--- src/rtl/bcd_convert_ctrl.sv ---
// bcd_convert_ctrl: 3-digit BCD to binary converter with hex/octal display formatting.
// Optional leading-digit blanking enabled by defining BCONV_BLANK_EN.
module bcd_convert_ctrl (
    input  logic        clk,
    input  logic        rst_n,
    input  logic        start,
    input  logic        mode,
    input  logic [11:0] bcd_in,
    output logic        busy,
    output logic        done,
    output logic [2:0]  err,
    output logic [9:0]  bin_out,
    output logic [15:0] dig_out,
    output logic [3:0]  digit_off
);

    typedef enum logic [2:0] {
        IDLE,
        CHECK,
        CONV,
        FMT,
        DONE
    } state_t;

    state_t      state;
    logic        start_d;
    logic        mode_q;
    logic [21:0] sr;
    logic [3:0]  cnt;

    logic [2:0]  bad;
    logic [21:0] sh;
    logic [21:0] adj;
    logic [9:0]  bin;
    logic [15:0] dig_fmt;
    logic [3:0]  off_fmt;

    // Digit validity flags of the captured operand
    always_comb begin
        bad[0] = (sr[13:10] > 4'd9);
        bad[1] = (sr[17:14] > 4'd9);
        bad[2] = (sr[21:18] > 4'd9);
    end

    // One reverse double-dabble step: shift right, then fix BCD digits >= 8
    always_comb begin
        sh  = sr >> 1;
        adj = sh;
        if (sh[13:10] >= 4'd8) adj[13:10] = sh[13:10] - 4'd3;
        if (sh[17:14] >= 4'd8) adj[17:14] = sh[17:14] - 4'd3;
        if (sh[21:18] >= 4'd8) adj[21:18] = sh[21:18] - 4'd3;
    end

    // Display nibble formatting and optional leading-zero blanking
    always_comb begin
        bin = sr[9:0];
        if (mode_q) begin
            dig_fmt = {3'b000, bin[9],
                       1'b0, bin[8:6],
                       1'b0, bin[5:3],
                       1'b0, bin[2:0]};
        end else begin
            dig_fmt = {2'b00, bin[9:8], bin[7:4], bin[3:0]};
        end
`ifdef BCONV_BLANK_EN
        off_fmt[0] = 1'b0;
        off_fmt[3] = (dig_fmt[15:12] == 4'd0);
        off_fmt[2] = off_fmt[3] && (dig_fmt[11:8] == 4'd0);
        off_fmt[1] = off_fmt[2] && (dig_fmt[7:4] == 4'd0);
`else
        off_fmt = 4'b0000;
`endif
    end

    // Control FSM with registered outputs
    always_ff @(posedge clk or negedge rst_n) begin
        if (!rst_n) begin
            state     <= IDLE;
            start_d   <= 1'b1;
            mode_q    <= 1'b0;
            sr        <= '0;
            cnt       <= '0;
            busy      <= 1'b0;
            done      <= 1'b0;
            err       <= '0;
            bin_out   <= '0;
            dig_out   <= '0;
            digit_off <= '0;
        end else begin
            start_d <= start;
            unique case (state)
                IDLE: begin
                    done <= 1'b0;
                    if (start && !start_d) begin
                        sr     <= {bcd_in, 10'd0};
                        mode_q <= mode;
                        busy   <= 1'b1;
                        state  <= CHECK;
                    end
                end
                CHECK: begin
                    if (|bad) begin
                        err       <= bad;
                        bin_out   <= '0;
                        dig_out   <= '0;
                        digit_off <= '0;
                        busy      <= 1'b0;
                        done      <= 1'b1;
                        state     <= DONE;
                    end else begin
                        err   <= '0;
                        cnt   <= '0;
                        state <= CONV;
                    end
                end
                CONV: begin
                    sr  <= adj;
                    cnt <= cnt + 4'd1;
                    if (cnt == 4'd9) state <= FMT;
                end
                FMT: begin
                    bin_out   <= bin;
                    dig_out   <= dig_fmt;
                    digit_off <= off_fmt;
                    busy      <= 1'b0;
                    done      <= 1'b1;
                    state     <= DONE;
                end
                DONE: begin
                    done  <= 1'b0;
                    state <= IDLE;
                end
                default: begin
                    busy  <= 1'b0;
                    done  <= 1'b0;
                    state <= IDLE;
                end
            endcase
        end
    end

endmodule

--- config.mk ---
export PLATFORM = ihp-sg13g2
export DESIGN_NAME = bcd_convert_ctrl
export DESIGN_NICKNAME = d
export VERILOG_FILES = /design/src/rtl/bcd_convert_ctrl.sv
export SDC_FILE = /design/constraint.sdc
export NUM_CORES = 1
export LEC_CHECK = 0
export ABC_AREA = 1
export BUFFER_PORTS_ARGS = -buffer_cell sg13g2_buf_2
export CORE_AREA = 22 22 131 134
export DETAILED_ROUTE_END_ITERATION = 10
export DIE_AREA = 0 0 153 156
export GPL_TIMING_DRIVEN = 1
export PLACE_DENSITY = 0.67
export SYNTH_ARGS = -nofsm -noshare
export SYNTH_HDL_FRONTEND = slang
export SYNTH_SLANG_ARGS = --single-unit
--- constraint.sdc ---
create_clock -name clk -period 3 [get_ports clk]
set_clock_uncertainty 0.05 [all_clocks]
set_input_delay 0.45 -clock clk [delete_from_list [all_inputs] [get_ports clk]]
set_output_delay 0.45 -clock clk [all_outputs]
set_load 0.02 [all_outputs]
==> flow_summary.ini, run 1 <==
[sta]
worst_pin_slew_ns = 0.375
hold_viol_final = 0
grt_setup_unrepaired = no
setup_tns_ns = 0
drv_fanout = 0
hold_slack_ns = 0.243
slew_headroom_pct = 85.0
fin_crit_sh_pct = 47.5
finalCriticalPeriod_ns = 1.42
setup_viol = 0
max_freq_mhz = 702
slew_violations = 0

[min_path]
hold_depth = 2
hold_path.startpoint = busy$_DFFE_PN0P_
hold-path-endpoint = busy$_DFFE_PN0P_
min_path_type = flip-flop to flip-flop

[worst_setup_path]
r2r-end = bin_out[6]$_DFFE_PN0P_
r2r-start = state[1]$_DFFE_PN0P_
end_kind = flip-flop
worst-r2r-setup-slack_ns = 1.58
start_kind = flip-flop
crit_arrival_ns = 1.48
path_class = flip-flop to flip-flop
critPathRequiredTime_ns = 3.05
critPathMaxFanout = 8
r2r_cells = 9

[yosys]
ys.flop_type = dfrbpq_1
seq_area_frac_synth_pct = 58.3
syn_area_per_cell_um2 = 16.2
synth_cells = 285
yosys_warnings = 1
yosysUniqueCellTypes = 25
ys_seq_elements = 55
syn-cell-area_um2 = 4620

[clocking]
cts_tree = done
cts_sinks = 55
clk_path_buf_depth = 2
numCtsBuffers = 9
clk_latency_ns = 0.24
clkTransAtPathRegs_ns = 0.05
holdBufCountCts = 0
h-tree-depth = 3
cts.repair.resized = 0
post-cts-setup-buffers = 0
cts_root_buffer = buf_4

[die]
start_util_pct = 38.9
core_um2 = 11900
fp.dieW_um = 153
n_tap_cell = 0
ios = 51
row_count = 29
die_y_um = 156
dieArea_um2 = 23900

[final_layout]
stdcell_area_um2 = 5160
area_delta_synth_final_pct = 11.5
nNetsFinal = 360
diodes = 0
instances_no_fill = 343
drive_gt1_share_pct = 20.4

[power]
power.internal_mw = 1.59
ir_worst_vdd_mv = 3.04
power.net_switching_mw = 0.611
seqPwrFrac_pct = 62.4
swShare_pct = 27.8
fin_total_pwr_mw = 2.20
pwr-share-comb_pct = 25.7
powerDensity_nw_per_um2 = 426
pwr-share-clk_pct = 11.9
power.leakage_nw = 432

[placement]
place.gp.congestion = 0.529
dpl_cell_area_um2 = 5020
hpwlAfterDp_mm = 6.29
io_buffers = 42
dpl.cell_count = 333

[routing]
routed_wl_mm = 8.03
drc = 0
drtIter0Drc = 62
viasPerCell = 5.68
firstDrtPassIters = 4
drtAntennaViolNets = 0
vias = 1947
wl_per_cell_um = 23.4

[grt]
grt_pass1_wl_mm = 12.7
antenna_found_initial = 0
grt.total_usage_pct = 4.75
grt_max_degree = 9
grt_pass1_vias = 2071
gr-total-overflow = 0

[job]
drv_cap = 0

[outcome]
status = complete, no violations
-- worst max-delay path: stages (launching register included) --
cell      delay, ns
dfrbpq_1       0.25
nor2_2         0.07
nand2_2        0.10
nor2_2         0.09
nand2_2        0.10
nand2_2        0.10
buf_1          0.18
buf_1          0.22
nand2_1        0.08
o21ai_1        0.05
-- cells in the mapped netlist, types with 2 or more instances --
cell type	instances	area [um2]
nand2_1	39	283
nand3_1	7	63.5
mux2_1	2	36.3
nand2_2	13	142
buf_2	2	18.1
inv_2	2	14.5
nor2_2	3	32.7
nor2b_1	2	18.1
dfrbpq_1	55	2690
a21oi_1	15	136
nor3_1	4	36.3
inv_1	33	180
nor2_1	25	181
nand2b_1	6	54.4
buf_1	16	116
o21ai_1	48	435
xnor2_1	4	58.1
a22oi_1	2	21.7
-- kinds of logic after synthesis --
family | synth area share (%)
AND/OR/NAND/NOR | 18.1
AO/OA/AOI/OAI | 13.1
flip-flops | 58.3
buffers and inverters | 7.93
XOR/XNOR | 1.57
multiplexers | 0.785
other | 0.157
-- layout by cell type, fill, tap and decap left out, types with 2 or more instances in the layout --
| cell type | instances |
|---|---|
| o21ai_1 | 48 |
| mux2_1 | 2 |
| nand2_1 | 39 |
| dfrbpq_1 | 55 |
| nand2_2 | 13 |
| buf_1 | 19 |
| tielo | 8 |
| nand2b_1 | 6 |
| buf_2 | 42 |
| nor2_2 | 3 |
| xnor2_1 | 4 |
| inv_1 | 34 |
| nor2b_1 | 2 |
| inv_2 | 2 |
| nor3_1 | 4 |
| nand3_1 | 7 |
| buf_4 | 9 |
| a21oi_1 | 15 |
| a22oi_1 | 2 |
| nor2_1 | 25 |
-- state kept, by name, indices dropped and copies added, names as in the netlist --
name	count
dig_out	9
busy	1
err	3
start_d	1
done	1
state	3
cnt	4
sr	22
bin_out	10
mode_q	1
-- stage by stage --
| stage | worst slack (ns) | utilization [%] |
|---|---|---|
| 2_1_floorplan | 1.88 | - |
| 3_3_place_gp | 1.48 | 42.2 |
| 3_5_place_dp | 1.46 | 42.2 |
| 4_1_cts | 1.56 | 43.4 |
| 5_1_grt | 1.42 | 43.4 |
| 6_report | 1.58 | 43.4 |
-- per-layer routing --
layer	vias to the layer above	routed length, um	GRT usage [%]	share of wire [%]
Metal1	1054	-	-	-
Metal5	-	0	0	0
Metal4	0	49	0	0.61
Metal2	879	4090	11.1	51
Metal3	14	3890	8.23	48
-- power by group through the flow --
stage | logic [mW] | registers, mW | clock network [mW]
4_1_cts | 0.571 | 1.37 | 0.270
3_3_place_gp | 0.558 | 1.39 | 0
6_report | 0.565 | 1.37 | 0.262
5_1_grt | 0.635 | 1.39 | 0.294
2_1_floorplan | 0.399 | 1.39 | 0
3_5_place_dp | 0.566 | 1.39 | 0
-- how the worst max path moves through the flow --
stage,start,cells past startpoint,endpoint
2_1_floorplan,start,5,sr[10]$_DFFE_PN0P_
3_3_place_gp,start,7,sr[15]$_DFFE_PN0P_
3_5_place_dp,start,7,sr[15]$_DFFE_PN0P_
4_1_cts,state[1]$_DFFE_PN0P_,9,bin_out[6]$_DFFE_PN0P_
5_1_grt,sr[16]$_DFFE_PN0P_,9,bin_out[6]$_DFFE_PN0P_
6_report,state[1]$_DFFE_PN0P_,9,bin_out[6]$_DFFE_PN0P_
-- cell type report --
type | count | area (um2)
Clock buffer | 9 | 131
Tie cell | 8 | 58.1
Fill cell | 777 | 6740
Timing Repair Buffer | 61 | 519
Sequential cell | 55 | 2690
Inverter | 35 | 194
Multi-Input combinational cell | 174 | 1550
Clock inverter | 1 | 5.44
No activity file was read; power rests on OpenSTA's default activity.
==> run 2: changes to the inputs <==
- clock period: 3 -> 1.35 ns (I/O delays scaled with it)
==> run 2 against run 1 <==
- setup slack worse by 1.5 ns
- non-clock buffer count is 7 higher
- final area is 1.3% higher
- flip-flop and latch count stayed put
- via count is 0.31% higher
- combinational power is 130% higher
- critical path type unchanged
- critical endpoint is now sr[14]$_DFFE_PN0P_
==> flow_summary.ini, run 2 (synthesized netlist as in run 1, its figures left out) <==
[worst_setup_path]
critPathMaxStageDelay_ns = 0.26
critical_path_buf_inv_count = 3
cpMostUsedCell = a21oi_1
crit_chain = nor2_2 -> inv_1 -> a21oi_1 -> buf_2 -> buf_1 -> nor2_1 -> a21oi_1
critPathRequiredTime_ns = 1.42
end_kind = flip-flop
crit_slowest_cell = a21oi_1
path_class = flip-flop to flip-flop
r2r_cells = 7
crit_arrival_ns = 1.30
critPathMaxFanout = 8
path_delay_family = buffers and inverters
worst-path-stages = 7
start_kind = flip-flop

[final_layout]
stdcell_area_um2 = 5220
largest_register_ffs = 22
final_common_cell = dfrbpq_1
multi_input_area_um2 = 1550
largest_register = sr
layout_common_cells = dfrbpq_1 (55), o21ai_1 (48), buf_2 (46)
drive_gt1_share_pct = 21.1
seqCellArea_um2 = 2690
diodes = 0
reg_top3 = sr (22), bin_out (10), dig_out (9)
num-fill-cells = 743
area_delta_synth_final_pct = 13.0
nNetsFinal = 367

[placement]
hpwlAfterDp_mm = 6.48
io_buffers = 42
dpl_cell_area_um2 = 5070
place.gp.congestion = 0.528

[power]
powerDensity_nw_per_um2 = 940
fin_total_pwr_mw = 4.91
ir_worst_vdd_mv = 25.1
power.leakage_nw = 434

[grt]
gr-total-overflow = 0
grt.total_usage_pct = 4.90
antenna_found_initial = 0
grt_pass1_wl_mm = 13.0
grt_pass1_vias = 2075
grt_max_degree = 9

[min_path]
hold_depth = 3
min_path_type = input port to flip-flop

[routing]
drtAntennaViolNets = 0
routed_wl_mm = 8.18
firstDrtPassIters = 4
wl_per_cell_um = 23.4
vias = 1953
viasPerCell = 5.58
drtIter0Drc = 81
drc = 0
route.metal4.wl_um = 31
drt-metal2-wl_mm = 4.08
dr_wl_metal3_mm = 4.07

[sta]
max_freq_mhz = 809
fin_crit_sh_pct = 91.6
slew_violations = 0
setup_viol = 0
worst_pin_slew_ns = 0.300
setup_tns_ns = 0
slew_headroom_pct = 88.0
drv_fanout = 0
hold_viol_final = 0
grt_setup_unrepaired = no
finalCriticalPeriod_ns = 1.24

[clocking]
cts_sinks = 55
cts_tree = done
clk_latency_ns = 0.23
numCtsBuffers = 9
clk_path_buf_depth = 2
post-cts-setup-buffers = 0
clkTransAtPathRegs_ns = 0.05
cts_root_buffer = buf_4
h-tree-depth = 3

[job]
drv_cap = 0

[die]
start_util_pct = 38.9
dieArea_um2 = 23900
fp.dieW_um = 153
ios = 51
die_y_um = 156
n_tap_cell = 0
core_um2 = 11900
row_count = 29

[outcome]
status = complete, no violations
==> run 2: where the power goes <==
group	switching [mW]	internal (mW)
sequential	0.218	2.83
clock	0.330	0.248
combinational	0.814	0.470
==> run 2: through the flow <==
step | instances | setup slack, ns | utilization (%) | hold slack (ns)
after floorplan | 292 | 0.380 | - | 0.203
after global placement | 339 | 0.153 | 42.6 | 0.226
after detailed placement | 339 | 0.0978 | 42.6 | 0.227
after CTS | 349 | 0.114 | 43.8 | 0.0134
after global routing | 350 | 0.00791 | 43.9 | 0.0667
final | 350 | 0.114 | 43.9 | 0.0872
==> run 2: routing by layer <==
layer   part of all wire, %  global-route usage, %  vias up
Metal1                    -                      -     1070
Metal2                   50                   11.5      875
Metal3                   50                   8.48        8
Metal4                 0.38                      0        0
Metal5                    0                      0        -
==> run 2: path summary, 6_finish.rpt <==
path | startpoint | end | slack [ns]
max | state[2]$_DFFE_PN0P_ | sr[14]$_DFFE_PN0P_ | 0.11
min | mode | mode_q$_DFFE_PN0P_ | 0.09
max reg2reg | state[2]$_DFFE_PN0P_ | sr[14]$_DFFE_PN0P_ | 0.11
min reg2reg | sr[10]$_DFFE_PN0P_ | sr[9]$_DFFE_PN0P_ | 0.24
max in group asynchronous | rst_n | bin_out[1]$_DFFE_PN0P_ | 0.68
min in group asynchronous | rst_n | sr[16]$_DFFE_PN0P_ | 0.12
==> run 2: tightest hold or removal path, delay by kind of cell <==
kind	cells	cell delay [ns]
AND/OR/NAND/NOR	1	0.04
AO/OA/AOI/OAI	1	0.04
buffers and inverters	1	0.06
==> run 2: layout make-up <==
type / count / area share [%]
clock buffer: 9 / 2.50
clock inverter: 1 / 0.104
inverter: 35 / 3.72
multi-input combinational: 174 / 29.8
sequential: 55 / 51.6
tie: 8 / 1.11
timing repair buffer: 68 / 11.2
==> run 2: timing repair <==
item,4_1_cts,5_1_grt
hold endpoints to repair,0,1
gates resized for setup,0,0
hold buffers,0,1
==> run 3: changes to the inputs <==
- MAX_ROUTING_LAYER: unset -> Metal4
==> run 3 against run 2 <==
- non-clock buffer count stayed put
- sequential share of layout area stayed put
- final area did not move
- flip-flop and latch count unchanged
- utilization unchanged
- first-iteration DRC count increased by 4.9%
- critical endpoint unchanged
- largest cell class unchanged
- highest routed layer unchanged
==> flow_summary.ini, run 3 (synthesized netlist as in run 1, its figures left out) <==
[job]
drv_cap = 0

[final_layout]
reg_top3 = sr (22), bin_out (10), dig_out (9)
largest_register_ffs = 22
multi_input_area_um2 = 1550
diodes = 0
final_common_cell = dfrbpq_1
stdcell_area_um2 = 5220
drive_gt1_share_pct = 21.1
nNetsFinal = 367
num-fill-cells = 743
area_delta_synth_final_pct = 13.0
seqCellArea_um2 = 2690
largest_register = sr
layout_common_cells = dfrbpq_1 (55), o21ai_1 (48), buf_2 (46)

[worst_setup_path]
end_kind = flip-flop
worst-r2r-setup-slack_ns = 0.12
path_class = flip-flop to flip-flop
critPathMaxFanout = 8
start_kind = flip-flop
crit_arrival_ns = 1.30
critPathRequiredTime_ns = 1.42

[grt]
gr-total-overflow = 0
grt_max_degree = 9
grt_pass1_wl_mm = 13.0
antenna_found_initial = 0
grt.total_usage_pct = 6.82
grt_pass1_vias = 2090

[min_path]
min_path_type = input port to flip-flop

[die]
fp.dieW_um = 153
dieArea_um2 = 23900
die_y_um = 156
start_util_pct = 38.9
core_um2 = 11900
row_count = 29
ios = 51
n_tap_cell = 0

[clocking]
post-cts-setup-buffers = 0
clk_latency_ns = 0.23
cts_sinks = 55
clk_path_buf_depth = 2
cts_tree = done
numCtsBuffers = 9
clkTransAtPathRegs_ns = 0.05
cts_root_buffer = buf_4
h-tree-depth = 3

[sta]
grt_setup_unrepaired = no
slew_violations = 0
worst_pin_slew_ns = 0.298
setup_tns_ns = 0
slew_headroom_pct = 88.1
fin_crit_sh_pct = 91.4
drv_fanout = 0
finalCriticalPeriod_ns = 1.23
max_freq_mhz = 810
hold_viol_final = 0
setup_viol = 0

[routing]
drtIter0Drc = 85
firstDrtPassIters = 4
wl_per_cell_um = 23.4
routed_wl_mm = 8.18
drtAntennaViolNets = 0
vias = 1952
viasPerCell = 5.58
drc = 0

[power]
powerDensity_nw_per_um2 = 939
power.leakage_nw = 434
ir_worst_vdd_mv = 25.1

[placement]
io_buffers = 42
place.gp.congestion = 0.655
hpwlAfterDp_mm = 6.48
dpl_cell_area_um2 = 5070

[outcome]
status = complete, no violations
==> run 3: cell counts in the layout (fill, tap and decap cells not counted) <==
No cell type changed its count.
==> run 3: report_power, final <==
part / switching, mW / total (mW) / internal [mW]
logic: 0.813 / 1.28 / 0.470
registers: 0.218 / 3.04 / 2.83
clock network: 0.329 / 0.578 / 0.248
==> run 3: worst max-delay path, cell delays in order, from the launching register on <==
cell	delay, ns
dfrbpq_1	0.23
nor2_2	0.08
inv_1	0.08
a21oi_1	0.26
buf_2	0.20
buf_1	0.11
nor2_1	0.04
a21oi_1	0.06
==> run 3: path summary, 6_finish.rpt <==
kind | startpoint | depth (start not counted) | to
setup / recovery | state[2]$_DFFE_PN0P_ | 7 | sr[14]$_DFFE_PN0P_
hold / removal | bcd_in[11] | 3 | sr[21]$_DFFE_PN0P_
setup reg to reg | state[2]$_DFFE_PN0P_ | 7 | sr[14]$_DFFE_PN0P_
hold reg to reg | sr[10]$_DFFE_PN0P_ | 2 | sr[9]$_DFFE_PN0P_
max in group asynchronous | rst_n | 3 | dig_out[5]$_DFFE_PN0P_
min in group asynchronous | rst_n | 1 | sr[16]$_DFFE_PN0P_
==> run 3: area by class of cell <==
type / count / share of cell area (%)
flip-flops and latches: 55 / 51.6
multi-input cells: 174 / 29.8
repair buffers: 68 / 11.2
inverters: 35 / 3.72
clock buffers: 9 / 2.50
tie cells: 8 / 1.11
clock inverters: 1 / 0.104
==> run 3: per-layer routing <==
layer	wire length, um	track usage [%]	part of all wire, %	vias to the layer above
Metal5	0	-	0	-
Metal3	4070	8.47	50	12
Metal4	38	0	0.46	0
Metal1	-	-	-	1070
Metal2	4070	11.4	50	870
==> run 3: timing repair <==
item | CTS | global route
hold buffers | 0 | 1
endpoints found under the hold margin | 0 | 1
resized for setup | 0 | 0
==> run 3: per-stage QoR <==
step	utilization, %	hold slack [ns]	cells	setup WS (ns)	total power, mW
3_3_place_gp	42.6	0.226	339	0.153	4.35
4_1_cts	43.8	0.0134	349	0.114	4.95
6_report	43.9	0.0876	350	0.116	4.91
5_1_grt	43.9	0.0667	350	0.00792	5.19
3_5_place_dp	42.6	0.227	339	0.0978	4.38
2_1_floorplan	-	0.203	292	0.380	3.97
